### config.mk
export PLATFORM = asap7
export DESIGN_NAME = fifo_wr_ctrl
export DESIGN_NICKNAME = d
export VERILOG_FILES = /design/src/rtl/fifo_pkg.sv /design/src/rtl/gray2bin_conv.sv /design/src/rtl/fifo_wr_ctrl.sv
export SDC_FILE = /design/constraint.sdc
export NUM_CORES = 1
export LEC_CHECK = 0
export ABC_AREA = 1
export BUFFER_PORTS_ARGS = -buffer_cell BUFx2_ASAP7_75t_R
export CAP_MARGIN = 20
export CORE_MARGIN = 1
export CORE_UTILIZATION = 50
export CORNER = TC
export CTS_BUF_LIST = BUFx8_ASAP7_75t_R
export DETAILED_ROUTE_END_ITERATION = 7
export PLACE_DENSITY = 0.8
export REMOVE_ABC_BUFFERS = 1
export SYNTH_ARGS = -nofsm -noshare
export SYNTH_HDL_FRONTEND = slang
export SYNTH_SLANG_ARGS = --single-unit
### constraint.sdc
# times in ps, capacitances in fF
create_clock -name W_CLK -period 319 [get_ports W_CLK]
set_clock_uncertainty 10 [all_clocks]
set_input_delay 15.95 -clock W_CLK [delete_from_list [all_inputs] [get_ports W_CLK]]
set_output_delay 15.95 -clock W_CLK [all_outputs]
set_load 0.5 [all_outputs]
### src/rtl/fifo_pkg.sv
// fifo_pkg: constants and pointer-code helpers shared by the write-side and
// read-side controllers of the asynchronous FIFO.
//   FIFO_ADDR_WIDTH : default address width (depth = 2**FIFO_ADDR_WIDTH)
//   FIFO_PTR_W      : pointer width, one extra wrap bit over the address
//   FIFO_DEPTH      : number of storage entries
//   bin2gray/gray2bin operate on a wide container; callers zero-extend their
//   pointer into it and truncate the result, which is exact for both codes
//   because the extra high bits are zero.
package fifo_pkg;

  localparam int unsigned FIFO_ADDR_WIDTH = 3;
  localparam int unsigned FIFO_PTR_W      = FIFO_ADDR_WIDTH + 1;
  localparam int unsigned FIFO_DEPTH      = 2 ** FIFO_ADDR_WIDTH;
  localparam int unsigned FIFO_CONV_W     = 32;

  typedef logic [FIFO_CONV_W-1:0] fifo_conv_t;

  function automatic fifo_conv_t bin2gray(input fifo_conv_t i_bin);
    return i_bin ^ (i_bin >> 1);
  endfunction

  // Each binary bit is the XOR of all Gray bits at or above it.
  function automatic fifo_conv_t gray2bin(input fifo_conv_t i_gray);
    fifo_conv_t r_bin;
    r_bin = '0;
    for (int i = 0; i < FIFO_CONV_W; i++) begin
      r_bin[i] = ^(i_gray >> i);
    end
    return r_bin;
  endfunction

endpackage

### src/rtl/gray2bin_conv.sv
// gray2bin_conv: combinational Gray-to-binary converter (XOR prefix from MSB).
// Shared by the write-full and read-empty controllers.
// Ports:
//   i_gray [WIDTH-1:0] : Gray-coded input
//   o_bin  [WIDTH-1:0] : binary equivalent
module gray2bin_conv #(
  parameter int unsigned WIDTH = 4
) (
  input  logic [WIDTH-1:0] i_gray,
  output logic [WIDTH-1:0] o_bin
);

  always_comb begin
    o_bin = '0;
    for (int i = 0; i < WIDTH; i++) begin
      o_bin[i] = ^(i_gray >> i);
    end
  end

endmodule

### src/rtl/fifo_wr_ctrl.sv
// fifo_wr_ctrl: write-domain pointer and flag controller of the async FIFO.
// Keeps the binary write pointer, publishes its Gray form to the pointer
// synchronizer, and derives FULL, the memory write strobe, a pessimistic fill
// level and a sticky overflow flag from the read pointer synchronized into
// this domain.
// Optional feature: define FIFO_WR_AFULL_EN to add the registered AFULL output
// (occupancy >= AFULL_THRESH).
// Ports:
//   W_CLK    : write-domain clock
//   W_RST    : asynchronous active-high reset
//   W_INC    : write request from the producer
//   wq2_rptr : Gray read pointer, already synchronized to W_CLK
//   w_ptr    : registered Gray write pointer, to the synchronizer
//   w_addr   : binary write address of the current slot
//   w_clken  : memory write enable (W_INC & ~FULL), combinational
//   FULL     : registered full flag
//   w_level  : registered occupancy, 0..2**ADDR_WIDTH
//   AFULL    : registered almost-full flag (FIFO_WR_AFULL_EN only)
//   w_ovf    : sticky overflow, set by a write attempted while full
module fifo_wr_ctrl
  import fifo_pkg::*;
#(
  parameter int unsigned ADDR_WIDTH   = FIFO_ADDR_WIDTH,
  parameter int unsigned AFULL_THRESH = 6
) (
  input  logic                  W_CLK,
  input  logic                  W_RST,
  input  logic                  W_INC,
  input  logic [ADDR_WIDTH:0]   wq2_rptr,
  output logic [ADDR_WIDTH:0]   w_ptr,
  output logic [ADDR_WIDTH-1:0] w_addr,
  output logic                  w_clken,
  output logic                  FULL,
  output logic [ADDR_WIDTH:0]   w_level,
`ifdef FIFO_WR_AFULL_EN
  output logic                  AFULL,
`endif
  output logic                  w_ovf
);

  localparam int unsigned PTR_W = ADDR_WIDTH + 1;
  localparam int unsigned DEPTH = 2 ** ADDR_WIDTH;

  // Full when the write pointer is exactly one lap ahead: in Gray code that
  // is the read pointer with its two MSBs inverted.
  localparam logic [PTR_W-1:0] FULL_MASK = PTR_W'(3) << (PTR_W - 2);

  if (AFULL_THRESH < 1 || AFULL_THRESH >= DEPTH) begin : g_bad_afull_thresh
    $error("fifo_wr_ctrl: AFULL_THRESH must lie in 1..2**ADDR_WIDTH-1");
  end

  logic [PTR_W-1:0] r_wbin;
  logic [PTR_W-1:0] r_wgray;
  logic             r_full;
  logic [PTR_W-1:0] r_level;
  logic             r_ovf;

  logic             w_inc_ok;
  logic [PTR_W-1:0] w_wbin_next;
  logic [PTR_W-1:0] w_wgray_next;
  logic [PTR_W-1:0] w_rbin;
  logic             w_full_next;
  logic [PTR_W-1:0] w_level_next;

  gray2bin_conv #(
    .WIDTH (PTR_W)
  ) u_rptr_conv (
    .i_gray (wq2_rptr),
    .o_bin  (w_rbin)
  );

  always_comb begin
    w_inc_ok     = W_INC & ~r_full;
    w_wbin_next  = r_wbin + {{ADDR_WIDTH{1'b0}}, w_inc_ok};
    w_wgray_next = PTR_W'(bin2gray(fifo_conv_t'(w_wbin_next)));
    w_full_next  = (w_wgray_next == (wq2_rptr ^ FULL_MASK));
    // Modulo subtraction; reads the old rptr, so release is pessimistic.
    w_level_next = w_wbin_next - w_rbin;
  end

  always_ff @(posedge W_CLK or posedge W_RST) begin
    if (W_RST) begin
      r_wbin  <= '0;
      r_wgray <= '0;
      r_full  <= 1'b0;
      r_level <= '0;
      r_ovf   <= 1'b0;
    end else begin
      r_wbin  <= w_wbin_next;
      r_wgray <= w_wgray_next;
      r_full  <= w_full_next;
      r_level <= w_level_next;
      // A request seen while full is dropped; remember it until reset.
      if (W_INC && r_full) begin
        r_ovf <= 1'b1;
      end
    end
  end

`ifdef FIFO_WR_AFULL_EN
  localparam logic [PTR_W-1:0] AFULL_TH = PTR_W'(AFULL_THRESH);

  logic r_afull;

  always_ff @(posedge W_CLK or posedge W_RST) begin
    if (W_RST) begin
      r_afull <= 1'b0;
    end else begin
      r_afull <= (w_level_next >= AFULL_TH);
    end
  end

  assign AFULL = r_afull;
`endif

  assign w_ptr   = r_wgray;
  assign w_addr  = r_wbin[ADDR_WIDTH-1:0];
  assign w_clken = w_inc_ok;
  assign FULL    = r_full;
  assign w_level = r_level;
  assign w_ovf   = r_ovf;

endmodule

### After elaboration in Yosys (flattened, before gate mapping)

Cells that the tools add are included.
W data, S select, Z words.

| storage, ports and cells | value |
|---|---|
| flip-flop bits (word level) | 14 |

| operators by class | value |
|---|---|
| $add $sub $neg | 2 |
| eq/ne operators | 1 |
| bitwise gates (word level) | 4 |
| reduce and logical (&&, ||, !) cells | 5 |

Operators by type and width:

| cell | count |
|---|---|
| $reduce_xor A4 Y1 | 4 |
| $add A4 B1 Y4 | 1 |
| $eq A4 B4 Y1 | 1 |
| $sub A4 B4 Y4 | 1 |
| $xor A4 B3 Y4 | 1 |
| $not A2 Y2 | 1 |
| $and A1 B1 Y1 | 1 |
| $logic_and A1 B1 Y1 | 1 |
| $not A1 Y1 | 1 |

### Logic depth before layout (Yosys ltp)

Gate-level depths: netlist (run 1).

| logic depth | value |
|---|---|
| word-level depth | 5 |
| depth in mapped cells | 10 |
| depth with buffers taken out | 10 |

### By module

Synthesis (run 1) repeated with hierarchy kept, for this count alone.

| unflattened totals | value |
|---|---|
| cells, all modules | 89 |
| area, all modules | 12.480 um^2 |

By module, submodules not included:

| module | times used | cells each | area an instance (um^2) | sequential area each (um^2) |
|---|---|---|---|---|
| fifo_wr_ctrl | 1 | 84 | 11.737 | 4.928 |
| gray2bin_conv | 1 | 5 | 0.744 | 0.000 |

### Worst setup path after synthesis (run 1)

OpenSTA, ideal clock, no wires.

| path | value |
|---|---|
| path type | register to register |
| start point | register r_full, in the netlist FULL |
| end point | register r_level[3], in the netlist w_level[3] |
| arrival time | 270.5 ps |
| slack | 15.1 ps |
| cell stages (with the launch flop) | 10 |
| path through | DFFASRHQNx1 > NAND2x2 > OAI21x1 > INVx1 > NOR2x1 > FAx1 > INVx1 > FAx1 > OAI21x1 > NAND2x1 |

| on the way | value |
|---|---|
| word-level cells in the longest chain between the ends | 4 |

Ends and longest elaborated chain:

| element | RTL line | text |
|---|---|---|
| start, declared | fifo_wr_ctrl.sv:54 | `logic r_full;` |
| start signal, assigned | fifo_wr_ctrl.sv:91 | `r_full <= w_full_next;` |
| $not A1 Y1 | fifo_wr_ctrl.sv:73 | `w_inc_ok = W_INC & ~r_full;` |
| $and A1 B1 Y1 | fifo_wr_ctrl.sv:73 |  |
| $add A4 B1 Y4 | fifo_wr_ctrl.sv:74 | `w_wbin_next = r_wbin + {{ADDR_WIDTH{1'b0}}, w_inc_ok};` |
| via w_wbin_next[1] | fifo_wr_ctrl.sv:59 | `logic [PTR_W-1:0] w_wbin_next;` |
| $sub A4 B4 Y4 | fifo_wr_ctrl.sv:78 | `w_level_next = w_wbin_next - w_rbin;` |
| via w_level_next[3] | fifo_wr_ctrl.sv:63 | `logic [PTR_W-1:0] w_level_next;` |
| end signal, assigned | fifo_wr_ctrl.sv:92 | `r_level <= w_level_next;` |
| end, declared | fifo_wr_ctrl.sv:55 | `logic [PTR_W-1:0] r_level;` |

The timed path passes the listed nets, and every way through them passes these cells.
A chain may end at the register's enable or synchronous reset.

### Final worst setup path (run 1)

Same ends and word-level chain as after synthesis.

==> results of run 1 <==
[power breakdown]
group          switching [mW]  internal (mW)  leakage, nW
logic                   0.113         0.0871         7.44
registers              0.0215         0.0840         2.30
clock network          0.0168         0.0324        0.742
[what timing repair did]
item                       in CTS  in global routing
hold buffers                    2                  0
setup buffers                   0                  2
setup endpoints to repair       0                  1
hold endpoints to repair       14                  0
resized for setup               0                  1
[logic make-up after synthesis]
kind of cell,Yosys count
other cells,1
xor+xnor,6
buf+inv,29
fa+ha+maj,2
flops,13
simple gates,25
compound gates,22
[worst max-delay path: cells and delay by family, from the launching register on]
kind                       cells  cell delay [ps]
DFF                            1               71
buffers and inverters          2               34
adders and majority gates      2               60
AOI/OAI and AO/OA              2               39
and+or+nand+nor                3               68
[layer usage]
metal  up-vias  wire, um  share of wire (%)
M5           0        11                5.4
M2         465        68                 33
M1         351         -                  -
M4          14        16                7.8
M7           -         0                  0
M6           0         0                  0
M3          33       107                 52
[worst max path at each step]
stage | start | endpoint | cells past startpoint | slack [ps]
after global placement | wq2_rptr[3] | w_level[3] | 10 | 15
after CTS | FULL | w_level[3] | 9 | 12
after global routing | FULL | w_level[3] | 9 | 2
after detailed placement | FULL | w_level[3] | 9 | 10
final | FULL | w_level[3] | 9 | 18
after floorplan | r_wbin[0] | w_level[3] | 9 | 7
[final cells by class]
cell class,count,area [um2],share of cell area (%)
Sequential cell,13,4.93,28.4
Clock buffer,3,0.525,3.03
Timing Repair Buffer,29,2.22,12.8
Inverter,25,1.20,6.90
Clock inverter,1,0.0437,0.252
Tie cell,13,0.569,3.28
Multi-Input combinational cell,55,6.81,39.3
Tap cell,36,1.05,6.06
[Yosys cell counts]
master / instances / share of area [%]
NOR3x1: 2 / 2.4
NOR2x2: 1 / 1.1
INVx2: 2 / 0.88
XOR2x1: 3 / 3.9
BUFx2: 1 / 0.55
OAI21x1: 11 / 9.6
AO21x1: 1 / 0.66
NOR3x2: 1 / 2.2
INVx3: 2 / 1.1
NAND3x1: 2 / 2.4
AND2x2: 1 / 0.66
AND3x1: 1 / 0.66
FAx1: 2 / 3.1
INVx1: 21 / 6.9
BUFx3: 3 / 2.0
DFFASRHQNx1: 13 / 37
NOR2x1: 7 / 4.6
XOR2x2: 3 / 3.6
NAND2x2: 2 / 2.2
TIEHIx1: 1 / 0.33
AOI21x1: 10 / 8.8
NAND2x1: 8 / 5.3
[state kept, by name, summed over array words and instances (netlist names)]
register  count
r_wbin        4
FULL          1
w_ovf         1
w_ptr         3
w_level       4
[per-stage QoR]
stage / instance area (um2) / power, mW / worst slack [ps] / hold WS (ps) / cells
after floorplan: 13.5 / 0.253 / 7.31 / 11.6 / 106
after global placement: 16.4 / 0.304 / 14.6 / 34.1 / 167
after detailed placement: 16.4 / 0.307 / 10.5 / 34.8 / 167
after CTS: 17.1 / 0.356 / 11.7 / 1.74 / 173
after global routing: 17.3 / 0.371 / 1.56 / 2.54 / 175
final: 17.3 / 0.355 / 17.6 / 0.898 / 175
==> impl_results.md, run 1 <==
* GPL Wtd Cong at ~0.48
* CP Cell Sequence: NAND2x2, OAI21x1, INVx2, NOR2x1, FAx1, INVx1, FAx1, OAI21x1, NAND2x1
* Gr usage total at about 5.4%
* Worst vdd ir at 7540 uV
* Max-cap viol count at 0
* Largest net degree at the start of global routing at 14
* Chip height at a little over 7 um
* Crit path kind: register to register
* Final ANT Viol Nets at 0
* Synth cell types at 22
* RSZ-0062 raised after global routing: false
* Sequential cell area fraction in the yosys report at between 30 and 40%
* Width of the die at slightly above 7 um
* Worst rel slew slack at roughly 66%
* Fraction of layout cells with a size suffix above 1 at about 32%
* Initial Utilization at 53.3%
* Clock transition at path regs at around 13 ps
* RR Startpoint: FULL
* DRT iter0 DRCs at 10
* Setup crit start kind: register
* Fin util at 69.5%
* M4 Use GR at around 1.8%
* Hold path cells at 4
* Actual slew at the worst max-slew pin at 108 ps
* GR Layer Usage M2 at between 10% and 20%
* Vias per cell at approximately 4.9
* Hold endpoint: FULL
* DPL Wire Length at between 150 and 200 um
* Largest family of logic cells by synthesized area: simple AND/OR/NAND/NOR gates
* H-tree levels at 1
* Crit. End Element: register
* Post-DR wirelength/cell at 1.17 um
* Area delta synth->final at 30.4%
* Vias in the first global route at 860
* M3 Use GR at around 11%
* Most Crowded Layer GR: M3
* Setup TNS at 0 ps
* P_leak at between 10 and 15 nW
* Slowest stage delay, CP at 71 ps
* Setup-failing EPs final at 0
* Longest Clk Path Bufs at 2
* Nets@finish at roughly 150
* First-pass GRT wire length at 344 um
* CTS sink count at 13
* Slew Viols, Final at 0
* Total power divided by cell area at 20500 mW/mm2
* GRT overflow at 0
* Post-Synthesis Cells at a little under 100
* Core footprint at 24.9 um2
* Reg2Reg Setup Slack at ~18 ps
* Routed via count at 863
* Most common cell after layout, fill and taps aside: BUFx2
* Fillers at 129
* Period utilization at a little over nine tenths
* Compound-cell area share of the yosys netlist at 19.1%
* Avg Cell Area, Syn at about 0.14 um2
* Worst R2R End: w_level[3]
* Hold wc startpoint: wq2_rptr[1]
* R2R cell count at 9
* Clock Latency Late Sink at about 43 ps
* # DRC at 0
* YS warnings at 1
* XOR/XNOR share of the synthesized area at 7.57%
* CP max FO at 6
* Slowest CP cell: DFFASRHQNx1
* Worst min path class: primary input to register
* Simple-Gate Fraction of Synth Area at between 20% and 30%
* Period minus WS final at between 300 and 400 ps
* Synthesized cell area at 13.3 um2
* Adder-cell share of the synthesized area at under 10%
* Cell row count at 18
* CTS tree: done
* Port Buffers at 20
* Synthesized flop and latch total at 13
* Detailed Routing Iterations Pass 1 at 2
* Status: finished, final reports clean
* Hold Fails Final Rpt at 0
* Io pins at 21
* Die ar. at 51.2 um2
* Most frequent cells in the layout: BUFx2 (22), INVx1 (21), DFFASRHQNx1 (13), TIEHIx1 (13), OAI21x1 (11)
* Post-Route WL at slightly above 200 um
* N_diodes at 0
* Critical Path AT at roughly 320 ps
* TritonCTS Buffers at 3
* Critical path required time at 334 ps
* Max Fclk at between 3000 and 4000 MHz
* CTS root buf: BUFx8
(Power assumes the default switching activity.)
==> run 2: changes to the inputs <==
--- a/config.mk
+++ b/config.mk
@@ -5,15 +5,14 @@
 export SDC_FILE = /design/constraint.sdc
 export NUM_CORES = 1
 export LEC_CHECK = 0
-export ABC_AREA = 1
 export BUFFER_PORTS_ARGS = -buffer_cell BUFx2_ASAP7_75t_R
 export CAP_MARGIN = 20
-export CORE_MARGIN = 1
+export CORE_MARGIN = 2.5
 export CORE_UTILIZATION = 50
 export CORNER = TC
 export CTS_BUF_LIST = BUFx8_ASAP7_75t_R
 export DETAILED_ROUTE_END_ITERATION = 7
-export PLACE_DENSITY = 0.8
+export PLACE_DENSITY = 0.82
 export REMOVE_ABC_BUFFERS = 1
 export SYNTH_ARGS = -nofsm -noshare
 export SYNTH_HDL_FRONTEND = slang
==> run 2 against run 1 <==
Via count shrank 29%. Synthesized area shrank 25%. Wire length shrank 3.4%. Clock power shrank 1%. First-iteration DRC count shrank 50%. Setup slack gained 5.9 ps. Largest cell class is now sequential cells.
==> impl_results.md, run 2 <==
* Status: finished, final reports clean
* Critical Path AT at 311 ps
* Routed via count at between 600 and 700
* Synth Flop Type: DFFASRHQNx1
* Slowest CP cell: DFFASRHQNx1
* Top Family by Delay on Critical Path: simple AND/OR/NAND/NOR gates
* YS warnings at 1
* WL M2 at 52 um
* Vias per cell at approximately 4.5
* Crit. End Element: register
* RSZ-0062 raised after global routing: false
* Final WS setup at approximately 23 ps
* Worst vdd ir at ~7300 uV
* Max Fclk at between 3000 and 4000 MHz
* Hold wc startpoint: W_INC
* Worst min path class: primary input to register
* Sequential cell area fraction in the yosys report at 49.1%
* P_leak at about 8.6 nW
* Area delta synth->final at 38.1%
* Hold Worst Slack at roughly 3.3 ps
* Fraction of layout cells with a size suffix above 1 at 45.8%
* DRT iter0 DRCs at 5
* # DRC at 0
* Clock transition at path regs at ~12 ps
* Post-CTS sizing at 0
* Period utilization at around 93%
* CP Cell Sequence: NAND2x1, AND2x2, NOR2x1, OR2x2, FAx1, INVx1, FAx1, INVx1
* H-tree levels at 1
* Slew Viols, Final at 0
* DP Worst Slack at between 10 and 15 ps
* Slowest stage delay, CP at ~63 ps
* Setup TNS at 0 ps
* Synthesized flop and latch total at 13
* Initial Utilization at about 56%
* Gr usage total at under 10%
* Hold Fails Final Rpt at 0
* CP max FO at 3
* Port Buffers at 20
* DPL Wire Length at ~160 um
* Width of the die at between 9 and 10 um
* Post-Route WL at 197 um
* Most common cell after layout, fill and taps aside: BUFx2
* Cell row count at 15
* Reg2Reg Setup Slack at between 20 and 25 ps
* Final ANT Viol Nets at 0
* Max-cap viol count at 0
* Top cells by area, synth: DFFASRHQNx1 (49%), XNOR2x2 (14%), INVx1 (8.3%), FAx1 (4.1%), XOR2x1 (3.5%)
* Post-Synthesis Cells at between 60 and 70
* TritonCTS Buffers at 3
* CTS tree: done
* Vias in the first global route at 638
* CTS sink count at 13
* GRT overflow at 0
* Total power divided by cell area at 23800 mW/mm2
* CTS root buf: BUFx8
* Cell with the most instances after synthesis: INVx1
* Worst R2R End: w_level[2]
* M3 wire len at ~100 um
* Hold path cells at 3
* Setup crit start kind: register
* Io pins at 21
* Avg Cell Area, Syn at 0.152 um2
* Setup-failing EPs final at 0
* Clock Latency Late Sink at ~43 ps
* Top-area cell type share of the netlist area at 49.1%
* Worst rel slew slack at 66.7%
* First-pass GRT wire length at 316 um
* Critical path required time at ~330 ps
* Post-DR wirelength/cell at between 1 and 1.5 um
* Synth cell types at 18
* Largest net degree at the start of global routing at 14
* Placed standard-cell area at 13.1 um2
* Detailed Routing Iterations Pass 1 at 3
* Finished Cell Area at ~14 um2
* Routed wl M4 at slightly below 30 um
* Yosys top cell by area: DFFASRHQNx1
* Core footprint at ~18 um2
* Post-synth top cells: INVx1 (19), DFFASRHQNx1 (13), XNOR2x2 (9)
* Actual slew at the worst max-slew pin at approximately 110 ps
* GPL Wtd Cong at between 0.4 and 0.5
* Worst Path Buf+Inv at 2
* Synthesized cell area at 10.0 um2
* RR Startpoint: FULL
* Hold endpoint: w_ovf
* Nets@finish at approximately 120
* Die ar. at 89.9 um2
* Synth async-reset ratio at between 90% and 100%
* Period minus WS final at 296 ps
* R2R cell count at 8
* Most frequent cells in the layout: BUFx2 (23), INVx1 (20), DFFASRHQNx1 (13), TIEHIx1 (13), XNOR2x2 (9)
* Crit path kind: register to register
* Chip height at between 9 and 10 um
* Longest Clk Path Bufs at 2
* N_diodes at 0
[run 2: how the worst max path moves through the flow]
stage / start / end / slack (ps) / depth (start not counted)
floorplan: FULL / w_level[3] / 28 / 8
global placement: wq2_rptr[2] / w_level[2] / 15 / 9
detailed placement: wq2_rptr[2] / w_level[3] / 12 / 9
CTS: FULL / w_level[2] / 24 / 8
global route: FULL / w_level[2] / 8 / 8
finish: FULL / w_level[2] / 23 / 8
[run 2: report_power, final]
group          total (mW)  internal [mW]  switching [mW]
logic               0.177          0.101          0.0765
clock network      0.0485         0.0324          0.0161
registers           0.104         0.0900          0.0142
[run 2: what timing repair did]
| action | CTS | global route |
|---|---|---|
| endpoints found under the hold margin | 15 | 0 |
| setup buffers | 0 | 0 |
| hold buffers | 3 | 0 |
[run 2: worst register-to-register path, stage delays in order (launching register included)]
cell and delay [ps]:
DFFASRHQNx1 63, NAND2x1 28, AND2x2 30, NOR2x1 17, OR2x2 29, FAx1 21, INVx1 18, FAx1 50
INVx1 13
[run 2: kinds of logic (layout without fill, tap and decap cells)]
kind of cell | count (synthesis) | in the layout | share of synthesized area, %
AOI/OAI and AO/OA | 5 | 5 | 5.23
xor gates and xnor gates | 13 | 13 | 21.1
adders and majority gates | 2 | 2 | 4.07
buffers and inverters | 19 | 48 | 8.28
DFF | 13 | 13 | 49.1
other | 1 | 13 | 0.436
and+or+nand+nor | 13 | 13 | 11.8
[run 2: area by class of cell]
| class | instances | area [um2] |
|---|---|---|
| fillers | 84 | 4.08 |
| repair buffers | 25 | 1.85 |
| well taps | 30 | 0.875 |
| flip-flops and latches | 13 | 4.93 |
| inverters | 19 | 0.831 |
| clock buffers | 3 | 0.525 |
| clock inverters | 1 | 0.0437 |
| tie cells | 13 | 0.569 |
| multi-input cells | 33 | 4.23 |
[run 2: through the flow]
step	instances	power, mW	util, %
6_report	137	0.330	77.2
4_1_cts	137	0.333	77.2
3_3_place_gp	130	0.281	72.8
2_1_floorplan	78	0.237	-
5_1_grt	137	0.345	77.2
3_5_place_dp	130	0.284	72.8
[run 2: metal layers]
metal	part of all wire [%]	track usage [%]	vias to the layer above
M1	-	-	248
M2	26	4.74	314
M3	52	6.00	41
M4	15	1.96	11
M5	6.1	1.71	0
M6	0	0	0
M7	0	0	-
==> run 3: changes to the inputs <==
--- a/config.mk
+++ b/config.mk
@@ -12,7 +12,7 @@
 export CORNER = TC
 export CTS_BUF_LIST = BUFx8_ASAP7_75t_R
 export DETAILED_ROUTE_END_ITERATION = 7
-export PLACE_DENSITY = 0.82
+export PLACE_DENSITY = 0.88
 export REMOVE_ABC_BUFFERS = 1
 export SYNTH_ARGS = -nofsm -noshare
 export SYNTH_HDL_FRONTEND = slang
==> run 3 against run 2 <==
Utilization is the same. Largest cell class unchanged. Maximum frequency is essentially flat. Wire length up 1.5%. Sequential share of layout area unchanged. Combinational power barely moved. Via count rose by 0.16%. Die area is the same. First-iteration DRC count rose to 2.6 times the previous value. Hold slack better by 1.3 ps. Critical path depth unchanged.
==> impl_results.md, run 3 (synthesized netlist as in run 2, its figures left out) <==
* Status: finished, final reports clean
* Post-DR wirelength/cell at 1.46 um
* DRT iter0 DRCs at 13
* Crit path kind: register to register
* Nets@finish at 117
* TritonCTS Buffers at 3
* Clock transition at path regs at about 12 ps
* Initial Utilization at 55.9%
* Worst rel slew slack at 66.0%
* Chip height at around 9.5 um
* Die ar. at ~90 um2
* Worst vdd ir at 7850 uV
* Period minus WS final at 296 ps
* Most common cell after layout, fill and taps aside: BUFx2
* Port Buffers at 20
* Post-Route WL at approximately 200 um
* Longest Clk Path Bufs at 2
* Period utilization at 92.7%
* Setup-failing EPs final at 0
* Worst min path class: primary input to asynchronous set/reset pin
* Crit. End Element: register
* First-pass GRT wire length at approximately 310 um
* N_diodes at 0
* Final ANT Viol Nets at 0
* Total power divided by cell area at around 24000 mW/mm2
* Post-CTS sizing at 0
* Fraction of layout cells with a size suffix above 1 at between 40% and 50%
* Routed via count at between 600 and 700
* CTS root buf: BUFx8
* CTS tree: done
* Vias in the first global route at roughly 650
* Largest net degree at the start of global routing at 14
* Area delta synth->final at 38.1%
* Setup bufs post-CTS at 0
* Critical Path AT at between 300 and 400 ps
* Clock Latency Late Sink at about 42 ps
* Gr usage total at under 10%
* Max-cap viol count at 0
* DPL Wire Length at around 170 um
* H-tree levels at 1
* Io pins at 21
* Critical path required time at about 330 ps
* Most frequent cells in the layout: BUFx2 (23), INVx1 (20), DFFASRHQNx1 (13), TIEHIx1 (13), XNOR2x2 (9)
* P_leak at approximately 8.6 nW
* CTS sink count at 13
* Core footprint at 17.9 um2
* Slew Viols, Final at 0
* GPL Wtd Cong at between 0.4 and 0.5
* Max Fclk at between 3000 and 4000 MHz
* RSZ-0062 raised after global routing: false
* Vias per cell at approximately 4.5
* GRT overflow at 0
* Setup crit start kind: register
* # DRC at 0
* CP max FO at 3
* Cell row count at 15
* Hold Worst Slack at 4.61 ps
* Detailed Routing Iterations Pass 1 at 2
* Setup TNS at 0 ps
* Actual slew at the worst max-slew pin at 109 ps
* Width of the die at about 9.5 um
* Fin util at 77.2%
* Hold Fails Final Rpt at 0
-- run 3: cell counts in the layout (fill, tap and decap cells not counted) --
No cell type changed its count.
-- run 3: layout make-up --
type | instances | area (um2)
Tap cell | 30 | 0.875
Inverter | 19 | 0.831
Sequential cell | 13 | 4.93
Clock inverter | 1 | 0.0437
Clock buffer | 3 | 0.525
Fill cell | 86 | 4.08
Multi-Input combinational cell | 33 | 4.23
Tie cell | 13 | 0.569
Timing Repair Buffer | 25 | 1.85
-- run 3: power breakdown --
part | switching (mW) | internal (mW)
Combinational | 0.0776 | 0.101
Clock | 0.0160 | 0.0324
Sequential | 0.0140 | 0.0900
-- run 3: stage by stage --
step                      worst slack (ps)  power (mW)  std cells  area (um2)
after detailed placement              11.1       0.285        130        13.1
after global routing                  14.9       0.344        137        13.9
after global placement                15.6       0.280        130        13.1
final                                 23.3       0.331        137        13.9
after floorplan                       27.8       0.237         78        10.6
after CTS                             23.1       0.335        137        13.9
-- run 3: metal layers --
layer  global-route usage (%)  wire (um)  vias up
M7                          0          0        -
M3                       5.55         97       31
M6                          0          0        0
M4                       2.19         26       14
M1                          -          -      249
M2                       4.62         61      321
M5                       1.66         15        0
-- run 3: worst paths after layout --
check / depth (start not counted) / start / slack, ps / end
min in group W_CLK: 3 / W_INC / 5 / w_ovf
worst max-delay path: 8 / FULL / 23 / w_level[2]
worst min-delay path: 3 / W_RST / 5 / w_level[1]
worst min register to register: 2 / w_ovf / 59 / w_ovf
max in group asynchronous: 3 / W_RST / 273 / r_wbin[0]
worst max register to register: 8 / FULL / 23 / w_level[2]
-- run 3: what timing repair did --
item | 4_1_cts | 5_1_grt
hold buffers | 3 | 0
hold endpoints to repair | 15 | 0
setup endpoints to repair | 0 | 0
-- run 3: critical path, cell delays in order, from the launching register on --
cell and delay, ps:
DFFASRHQNx1 63, NAND2x1 28, AND2x2 30, NOR2x1 18, OR2x2 29, FAx1 21, INVx1 17, FAx1 49
INVx1 13
